`config.mk`:
```
export PLATFORM = asap7
export DESIGN_NAME = serial_pattern_tx
export DESIGN_NICKNAME = d
export VERILOG_FILES = /design/src/rtl/serial_pattern_tx.sv
export SDC_FILE = /design/constraint.sdc
export NUM_CORES = 1
export LEC_CHECK = 0
export BUFFER_PORTS_ARGS = -buffer_cell BUFx4_ASAP7_75t_R
export CAP_MARGIN = 20
export CORE_MARGIN = 0.5
export CORE_UTILIZATION = 57
export CORNER = BC
export CTS_CLUSTER_DIAMETER = 25
export DETAILED_ROUTE_END_ITERATION = 10
export PLACE_DENSITY_LB_ADDON = 0.3
export SYNTH_ARGS = -nofsm -noshare
export SYNTH_HDL_FRONTEND = slang
export SYNTH_SLANG_ARGS = --single-unit
```
`constraint.sdc`:
```
# times in ps, capacitances in fF
create_clock -name clk -period 215 [get_ports clk]
set_input_delay 10.75 -clock clk [delete_from_list [all_inputs] [get_ports clk]]
set_output_delay 10.75 -clock clk [all_outputs]
set_load 0.5 [all_outputs]
```
`src/rtl/serial_pattern_tx.sv`:
```
// Serial bit-stream transmitter: shifts a captured pattern out LSB-first on w,
// holding each bit for TICK_DIV clocks, with start/busy/done handshake.
module serial_pattern_tx #(
    parameter int unsigned MAX_LEN  = 16,
    parameter int unsigned TICK_DIV = 4,
    parameter logic        IDLE_LVL = 1'b0,
    localparam int unsigned LW      = $clog2(MAX_LEN + 1)
) (
    input  logic               clk,
    input  logic               reset,
    input  logic               start,
    input  logic [MAX_LEN-1:0] pattern,
    input  logic [LW-1:0]      len,
    output logic               w,
    output logic               bit_vld,
    output logic               busy,
    output logic               done
);

    localparam int unsigned TW = (TICK_DIV > 1) ? $clog2(TICK_DIV) : 1;

    typedef enum logic [3:0] {
        StIdle  = 4'b0001,
        StLoad  = 4'b0010,
        StShift = 4'b0100,
        StDone  = 4'b1000
    } state_e;

    state_e             state_q, state_d;
    logic [MAX_LEN-1:0] sr_q, sr_d;
    logic [LW-1:0]      bc_q, bc_d;
    logic [TW-1:0]      tc_q, tc_d;
    logic               w_q, w_d;
    logic               bit_vld_q, bit_vld_d;
    logic               busy_q, busy_d;
    logic               done_q, done_d;

    always_comb begin
        state_d = state_q;
        sr_d    = sr_q;
        bc_d    = bc_q;
        tc_d    = tc_q;
        unique case (state_q)
            StIdle: begin
                if (start) begin
                    state_d = StLoad;
                    sr_d    = pattern;
                    bc_d    = (len > LW'(MAX_LEN)) ? LW'(MAX_LEN) : len;
                    tc_d    = '0;
                end
            end
            StLoad: begin
                tc_d    = '0;
                state_d = (bc_q != '0) ? StShift : StDone;
            end
            StShift: begin
                if (tc_q == TW'(TICK_DIV - 1)) begin
                    tc_d = '0;
                    sr_d = sr_q >> 1;
                    bc_d = bc_q - LW'(1);
                    if (bc_q == LW'(1)) begin
                        state_d = StDone;
                    end
                end else begin
                    tc_d = tc_q + TW'(1);
                end
            end
            StDone: begin
                state_d = StIdle;
            end
            default: begin
                state_d = StIdle;
            end
        endcase
    end

    // Outputs are registered from the next state so they line up with state_q.
    always_comb begin
        w_d       = (state_d == StShift) ? sr_d[0] : IDLE_LVL;
        bit_vld_d = (state_d == StShift) && (tc_d == '0);
        busy_d    = (state_d != StIdle);
        done_d    = (state_d == StDone);
    end

    always_ff @(posedge clk) begin
        if (reset) begin
            state_q   <= StIdle;
            sr_q      <= '0;
            bc_q      <= '0;
            tc_q      <= '0;
            w_q       <= IDLE_LVL;
            bit_vld_q <= 1'b0;
            busy_q    <= 1'b0;
            done_q    <= 1'b0;
        end else begin
            state_q   <= state_d;
            sr_q      <= sr_d;
            bc_q      <= bc_d;
            tc_q      <= tc_d;
            w_q       <= w_d;
            bit_vld_q <= bit_vld_d;
            busy_q    <= busy_d;
            done_q    <= done_d;
        end
    end

    assign w       = w_q;
    assign bit_vld = bit_vld_q;
    assign busy    = busy_q;
    assign done    = done_q;

endmodule

```
==> results.sh, run 1 <==
export IMPL_gp_congestion=0.510
export IMPL_r2r_slack_ps=8
export IMPL_fin_nets=242
export IMPL_coreArea_um2=39.6
export IMPL_portBuffers=27
export IMPL_ys_top_cells_by_count="DFFHQNx1 (30), INVx1 (26), AOI21x1 (16), OR3x1 (16), AOI22x1 (14)"
export IMPL_cts_max_level=2
export IMPL_synth_area_leader_cell="DFFHQNx1"
export IMPL_first_pass_iters=2
export IMPL_cp_data_required_time_ps=246
export IMPL_crit_fanout=30
export IMPL_fin_tns_setup_ps=0
export IMPL_num_io_pins=28
export IMPL_cts_root_buffer="BUFx2"
export IMPL_critPathMaxStageDelay_ps=52
export IMPL_holdPathStages=2
export IMPL_initial_utilization=0.602
export IMPL_hold_violations=0
export IMPL_p_per_area_mw_per_mm2=19000
export IMPL_min_period_ps=207
export IMPL_cts_sinks=30
export IMPL_worstSetupStartpoint="state_q[1]$_SDFF_PP0_"
export IMPL_hp_start="reset"
export IMPL_maxCapViolations=0
export IMPL_ant_nets=0
export IMPL_yosysMostFrequentCell="DFFHQNx1"
export IMPL_die_area_um2=55.7
export IMPL_setup_violations=0
export IMPL_drive_gt1_frac=0.333
export IMPL_grt_pass1_wl_um=694
export IMPL_diodes=0
export IMPL_synthesis_instances=178
export IMPL_track_usage=0.0951
export IMPL_rsz0062_at_grt="no"
export IMPL_grt_pass1_vias=1691
export IMPL_worst_pin_slew_ps=80.6
export IMPL_power_leakage_uw=0.0177
export IMPL_r2r_start="state_q[1]$_SDFF_PP0_"
export IMPL_synth_area_leaders="DFFHQNx1 (37%), AOI22x1 (8.6%), AOI21x1 (7.8%), OR3x1 (5.9%), INVx1 (4.8%)"
export IMPL_slew_headroom=0.748
export IMPL_clock_fmax_ghz=4.83
export IMPL_clk_pin_slew_ps=23
export IMPL_cts_setup_buffers=0
export IMPL_multiInputGateArea_um2=12.1
export IMPL_syn_area_um2=23.8
export IMPL_syn_to_final_growth_pct=21.5
export IMPL_seqCellArea_um2=8.75
export IMPL_yosysWarnings=1
export IMPL_max_clock_path_buffers=2
export IMPL_holdWs_ps=0.613
export IMPL_postSynth_asyncResetShare=0
export IMPL_reg2reg_depth=6
export IMPL_fillers=191
export IMPL_drc=0
export IMPL_cts_buffers=5
export IMPL_min_to="sr_q[14]$_SDFFE_PP0P_"
export IMPL_fin_crit_sh=0.962
export IMPL_crit_slowest_cell="DFFHQNx1"
export IMPL_yosysSeqAreaShare=0.367
export IMPL_endpoint_kind="flip-flop"
export IMPL_hold_path_class="primary input to flip-flop"
export IMPL_post_drt_via_cell_ratio=6.72
export IMPL_synth_top_area_frac=0.367
export IMPL_vdd_drop_max_mv=5.71
export IMPL_die_w_um=7.46
export IMPL_rr_endpoint="sr_q[15]$_SDFFE_PP0P_"
export IMPL_clock_latency_ps=38
export IMPL_wl_per_cell_um=1.57
export IMPL_synth_main_ff_cell="DFFHQNx1"
export IMPL_crit_chain="AND2x4 -> AND4x1 -> BUFx6f -> OR3x1 -> AOI21x1 -> BUFx2"
export IMPL_syn_avg_cell_area_um2=0.134
export IMPL_criticalPathCategory="flip-flop to flip-flop"
export IMPL_first_iter_violations=41
export IMPL_grt_start_max_net_pins=31
export IMPL_cts_tree="done"
export IMPL_ys_ff_latch=30
export IMPL_critPathLaunchType="flip-flop"
export IMPL_vias=1780
export IMPL_hpwl_um=289
export IMPL_synth_fp_nets=202
export IMPL_ys_types=30
export IMPL_wl_um=415
export IMPL_worst_ep_arrival_time_ps=238
export IMPL_grt_overflow=0
export IMPL_dieHeight_um=7.46
export IMPL_fin_skew_ps=3.57
export IMPL_fp_row_count=23
export IMPL_finalMaxSlewViolations=0
export IMPL_outcome="completed"
per-stage QoR:
| step | cells | setup WS [ps] | power [µW] | cell area [µm²] | utilization |
|---|---|---|---|---|---|
| global placement | 240 | 23.5 | 334 | 26.6 | 0.671 |
| finish | 265 | 8.15 | 550 | 29.0 | 0.732 |
| global route | 265 | 5.11 | 560 | 29.0 | 0.732 |
| CTS | 264 | 8.18 | 550 | 28.9 | 0.730 |
| floorplan | 178 | 48.1 | 320 | 23.8 | - |
| detailed placement | 240 | 19.1 | 335 | 26.6 | 0.671 |
layout make-up:
type	count	share of cell area
multi-input combinational	106	0.417
sequential	30	0.302
timing repair buffer	47	0.151
tap	46	0.0463
inverter	28	0.0438
clock buffer	8	0.0398
repair_timing:
action | in CTS | in global routing
resized for setup | 0 | 1
endpoints found under the hold margin | 15 | 1
setup endpoints to repair | 0 | 1
hold buffers | 16 | 1
worst max-delay path: cells and delay by family (launching register included):
| kind | cells | cell delay [ps] |
|---|---|---|
| flops | 1 | 52 |
| simple gates | 3 | 86 |
| compound gates | 1 | 9 |
| buf+inv | 2 | 48 |
flip-flops by register name, summed over array words and instances (netlist names):
register,flops
state_q,4
w,1
bc_q,5
busy,1
sr_q,16
tc_q,2
bit_vld,1
power breakdown:
group	leakage, µW	internal [µW]	switching, µW
Combinational	0.0118	51.2	48.6
Sequential	0.00487	225	10.3
Clock	0.000989	135	79.8
Total	0.0177	411	139
kinds of logic (layout without fill, tap and decap cells):
logic type,count (synthesis),count (layout),share of synthesized area
flops,30,30,0.367
compound gates,54,54,0.297
simple gates,52,52,0.209
buf+inv,42,83,0.127
routing by layer:
layer	GRT usage	up-vias	routed length, µm
M5	0.0319	0	14
M7	0	-	0
M4	0.0369	24	38
M1	-	717	-
M2	0.222	935	156
M3	0.177	104	206
M6	0	0	0
how the worst max path moves through the flow:
stage	cells after the start	endpoint
floorplan	5	sr_q[0]$_SDFF_PP0_
global placement	5	sr_q[9]$_SDFFE_PP0P_
detailed placement	5	sr_q[4]$_SDFFE_PP0P_
CTS	6	sr_q[15]$_SDFFE_PP0P_
global route	6	sr_q[15]$_SDFFE_PP0P_
finish	6	sr_q[15]$_SDFFE_PP0P_
cell usage in the layout (no fill, tap or decap), types with 7 or more instances in the layout:
master	synthesis	layout
INVx1	26	26
DFFHQNx1	30	30
AO32x1	9	9
BUFx2	4	22
AOI21x1	16	16
BUFx4	0	27
AND4x1	8	7
OR3x1	16	16
AOI22x1	14	14
No activity file was read; power rests on OpenSTA's default activity.
==> inputs of run 2 (changes only) <==
CORE_UTILIZATION = 50   (was 57)
CTS_BUF_LIST = BUFx8_ASAP7_75t_R   (was unset)
==> run 2 against run 1 <==
Compared with the run above:
- sequential cell count unchanged
- final area up 0.76%
- via count up 0.51%
- clock power shrank 5%
- combinational power about the same
- sequential power about the same
- die area is 12% higher
- sequential share of layout area fell by 0.23 points
- critical path type unchanged
- highest routed layer unchanged
==> results.sh, run 2 (synthesis gave the netlist of run 1 again) <==
export IMPL_outcome="completed"
export IMPL_die_w_um=7.90
export IMPL_largestRegisters="sr_q (16), bc_q (5), state_q (4)"
export IMPL_dieHeight_um=7.90
export IMPL_crit_fanout=13
export IMPL_first_iter_violations=40
export IMPL_finalMaxSlewViolations=0
export IMPL_reg2reg_depth=5
export IMPL_layout_commonest_cell="DFFHQNx1"
export IMPL_clock_fmax_ghz=5.02
export IMPL_hold_path_class="primary input to flip-flop"
export IMPL_max_clock_path_buffers=2
export IMPL_r2r_start="state_q[1]$_SDFF_PP0_"
export IMPL_cts_buffers=5
export IMPL_cts_setup_buffers=0
export IMPL_worstSetupStartpoint="state_q[1]$_SDFF_PP0_"
export IMPL_rsz0062_at_grt="no"
export IMPL_largest_reg_flops=16
export IMPL_track_usage=0.0953
export IMPL_fillers=248
export IMPL_first_pass_iters=2
export IMPL_hpwl_um=306
export IMPL_drive_gt1_frac=0.327
export IMPL_multiInputGateArea_um2=12.1
export IMPL_vdd_drop_max_mv=3.57
export IMPL_clk_pin_slew_ps=10
export IMPL_layout_common_cells="DFFHQNx1 (30), INVx1 (27), BUFx4 (27), OR3x1 (16), AOI21x1 (16)"
export IMPL_wl_um=437
export IMPL_seqCellArea_um2=8.75
export IMPL_cts_root_buffer="BUFx8"
export IMPL_ant_nets=0
export IMPL_hold_violations=0
export IMPL_regMostFlops="sr_q"
export IMPL_fin_tns_setup_ps=0
export IMPL_cts_tree="done"
export IMPL_p_per_area_mw_per_mm2=18600
export IMPL_cts_sinks=30
export IMPL_drc=0
export IMPL_setup_violations=0
export IMPL_die_area_um2=62.4
export IMPL_vias=1789
export IMPL_grt_pass1_vias=1776
export IMPL_grt_overflow=0
export IMPL_endpoint_kind="flip-flop"
export IMPL_r2r_slack_ps=16
export IMPL_power_leakage_uw=0.0178
export IMPL_min_period_ps=199
export IMPL_fin_crit_sh=0.926
export IMPL_gp_congestion=0.487
export IMPL_placed_cells=247
export IMPL_diodes=0
export IMPL_portBuffers=27
export IMPL_post_drt_via_cell_ratio=6.63
export IMPL_holdBufCountCts=15
export IMPL_initial_utilization=0.515
export IMPL_fin_skew_ps=1.30
export IMPL_grt_start_max_net_pins=26
export IMPL_utilization=0.630
export IMPL_rr_endpoint="sr_q[3]$_SDFFE_PP0P_"
export IMPL_clock_latency_ps=35
export IMPL_postCtsResizedCells=0
export IMPL_worst_ep_arrival_time_ps=222
export IMPL_slew_headroom=0.751
export IMPL_holdPathStages=2
export IMPL_num_io_pins=28
export IMPL_power_total_uw=544
export IMPL_worst_pin_slew_ps=79.7
export IMPL_fin_nets=243
export IMPL_grt_pass1_wl_um=717
export IMPL_wl_per_cell_um=1.62
export IMPL_endpoint="sr_q[3]$_SDFFE_PP0P_"
export IMPL_critPathLaunchType="flip-flop"
export IMPL_criticalPathCategory="flip-flop to flip-flop"
export IMPL_coreArea_um2=46.3
export IMPL_fp_row_count=25
export IMPL_cp_data_required_time_ps=238
export IMPL_maxCapViolations=0
export IMPL_fin_cells=270
export IMPL_cts_max_level=2
export IMPL_syn_to_final_growth_pct=22.5
## run 2: routing by layer
metal | global-route usage | part of all wire | vias up | wire (µm)
M7 | 0 | 0 | - | 0
M6 | 0 | 0 | 0 | 0
M5 | 0.0284 | 0.027 | 0 | 12
M4 | 0.0313 | 0.098 | 23 | 43
M3 | 0.206 | 0.51 | 101 | 225
M2 | 0.194 | 0.36 | 946 | 157
M1 | - | - | 719 | -
## run 2: layout make-up
type	instances	area share
Multi-Input combinational cell	106	0.413
Tap cell	50	0.0500
Timing Repair Buffer	48	0.154
Sequential cell	30	0.300
Clock buffer	6	0.0360
Clock inverter	2	0.00350
Inverter	28	0.0435
## run 2: worst min path at each step
stage | startpoint | end | slack (ps)
3_5_place_dp | pattern[4] | sr_q[4]$_SDFFE_PP0P_ | 33
5_1_grt | reset | sr_q[2]$_SDFFE_PP0P_ | 5
6_report | reset | sr_q[1]$_SDFFE_PP0P_ | 5
3_3_place_gp | pattern[6] | sr_q[6]$_SDFFE_PP0P_ | 32
2_1_floorplan | pattern[13] | sr_q[13]$_SDFFE_PP0P_ | 14
4_1_cts | reset | sr_q[1]$_SDFFE_PP0P_ | 4
## run 2: worst max-delay path, stage by stage, from the launching register on
cell	delay [ps]
DFFHQNx1	48
AND2x4	24
AND4x1	39
BUFx3	36
OR3x1	26
AOI21x1	10
## run 2: power breakdown
group | switching (µW) | internal (µW) | total, µW
Sequential | 9.50 | 227 | 237
Combinational | 50.2 | 52.1 | 102
Clock | 76.8 | 128 | 205
## run 2: metrics by stage
step	setup slack, ps	hold WS (ps)	area (µm²)
2_1_floorplan	48.1	13.9	23.8
3_3_place_gp	25.4	32.4	26.9
3_5_place_dp	20.8	32.7	26.9
4_1_cts	18.6	4.42	29.2
5_1_grt	13.0	5.18	29.2
6_report	15.9	4.71	29.2
==> inputs of run 3 (changes only) <==
CORE_UTILIZATION = 30   (was 50)
==> run 3 against run 2 <==
Compared with the run above:
- final area increased by 1.4%
- setup slack better by 0.60 ps
- critical endpoint unchanged
- global-route usage shrank 4.0 points
- die area up 57%
- largest cell class unchanged
- register-to-register slack is essentially flat
==> results.sh, run 3 (synthesis gave the netlist of run 1 again) <==
export IMPL_place_area_um2=27.3
export IMPL_fin_crit_sh=0.923
export IMPL_cts_root_buffer="BUFx8"
export IMPL_cts_max_level=2
export IMPL_ant_nets=0
export IMPL_grt_start_max_net_pins=31
export IMPL_die_area_um2=98.2
export IMPL_wl_m3_um=195
export IMPL_fp_row_count=32
export IMPL_worst_ep_arrival_time_ps=222
export IMPL_endpoint_kind="flip-flop"
export IMPL_grt_pass1_wl_um=697
export IMPL_num_io_pins=28
export IMPL_finalMaxSlewViolations=0
export IMPL_drt_m2_wl_um=184
export IMPL_vias=1777
export IMPL_fin_skew_ps=1.48
export IMPL_first_pass_iters=2
export IMPL_portBuffers=27
export IMPL_slew_headroom=0.753
export IMPL_crit_chain="AND2x4 -> AND4x1 -> BUFx3 -> OR3x1 -> AOI21x1"
export IMPL_grt_overflow=0
export IMPL_drive_gt1_frac=0.327
export IMPL_hold_violations=0
export IMPL_track_usage=0.0556
export IMPL_wl_per_cell_um=1.51
export IMPL_diodes=0
export IMPL_p_per_area_mw_per_mm2=18400
export IMPL_fin_nets=243
export IMPL_postCtsResizedCells=0
export IMPL_clock_fmax_ghz=5.04
export IMPL_wl_m4_um=34
export IMPL_coreArea_um2=76.5
export IMPL_crit_fanout=12
export IMPL_post_drt_via_cell_ratio=6.26
export IMPL_maxCapViolations=0
export IMPL_holdWs_ps=4.69
export IMPL_die_w_um=9.91
export IMPL_crit_slowest_cell="DFFHQNx1"
export IMPL_rsz0062_at_grt="no"
export IMPL_largestRegisters="sr_q (16), bc_q (5), state_q (4)"
export IMPL_min_period_ps=198
export IMPL_criticalPathCategory="flip-flop to flip-flop"
export IMPL_hpwl_um=294
export IMPL_initial_utilization=0.311
export IMPL_setup_violations=0
export IMPL_layout_common_cells="DFFHQNx1 (30), INVx1 (27), BUFx4 (27), OR3x1 (16), AOI21x1 (16)"
export IMPL_dieHeight_um=9.91
export IMPL_clk_pin_slew_ps=10
export IMPL_clock_latency_ps=36
export IMPL_cts_sinks=30
export IMPL_critPathMaxStageDelay_ps=48
export IMPL_cts_buffers=5
export IMPL_critPathLaunchType="flip-flop"
export IMPL_power_leakage_uw=0.0178
export IMPL_first_iter_violations=30
export IMPL_outcome="completed"
export IMPL_grt_pass1_vias=1633
export IMPL_worst_pin_slew_ps=79.1
export IMPL_fin_tns_setup_ps=0
export IMPL_power_total_uw=544
export IMPL_cts_tree="done"
export IMPL_drc=0
export IMPL_wl_um=428
export IMPL_largest_reg_flops=16
export IMPL_hold_path_class="primary input to flip-flop"
export IMPL_syn_to_final_growth_pct=24.2
export IMPL_cts_setup_buffers=0
export IMPL_vdd_drop_max_mv=3.37
export IMPL_holdBufCountCts=15
export IMPL_fin_area_um2=29.6
export IMPL_max_clock_path_buffers=2
export IMPL_gp_congestion=0.557
export IMPL_regMostFlops="sr_q"
export IMPL_cp_data_required_time_ps=238
export IMPL_layout_commonest_cell="DFFHQNx1"
run 3: cell counts in the layout (fill, tap and decap cells not counted):
No cell type changed its count.
run 3: power breakdown:
| part | internal (µW) | total (µW) | switching [µW] |
|---|---|---|---|
| logic | 52.1 | 102 | 49.7 |
| registers | 227 | 236 | 9.04 |
| clock network | 128 | 207 | 78.4 |
run 3: worst max-delay path, delay by kind of cell (launching register included):
family	cells	cell delay (ps)
flops	1	48
compound gates	1	9
buf+inv	1	35
simple gates	3	89
run 3: per-layer routing:
metal  vias to the layer above  GRT usage  part of all wire
M5                           0     0.0211             0.033
M1                         719          -                 -
M4                          21     0.0186             0.079
M2                         934      0.136              0.43
M7                           -          0                 0
M6                           0          0                 0
M3                         103     0.0984              0.46
run 3: area by class of cell:
cell class                      instances  area, µm²
Timing Repair Buffer                   48       4.49
Fill cell                             370       46.9
Clock inverter                          2      0.102
Tap cell                               64       1.87
Multi-Input combinational cell        106       12.1
Clock buffer                            6       1.05
Inverter                               28       1.27
Sequential cell                        30       8.75
run 3: stage by stage:
stage,setup WS [ps],cells,util
2_1_floorplan,48.1,178,-
3_3_place_gp,24.1,261,0.357
3_5_place_dp,20.9,261,0.357
4_1_cts,18.9,284,0.387
5_1_grt,12.1,284,0.387
6_report,16.5,284,0.387
run 3: worst paths after layout:
path / startpoint / end / slack, ps / cells past startpoint
hold reg to reg: sr_q[13]$_SDFFE_PP0P_ / sr_q[13]$_SDFFE_PP0P_ / 45 / 2
hold / removal: reset / sr_q[1]$_SDFFE_PP0P_ / 5 / 2
setup reg to reg: state_q[1]$_SDFF_PP0_ / sr_q[3]$_SDFFE_PP0P_ / 17 / 5
setup / recovery: state_q[1]$_SDFF_PP0_ / sr_q[3]$_SDFFE_PP0P_ / 17 / 5
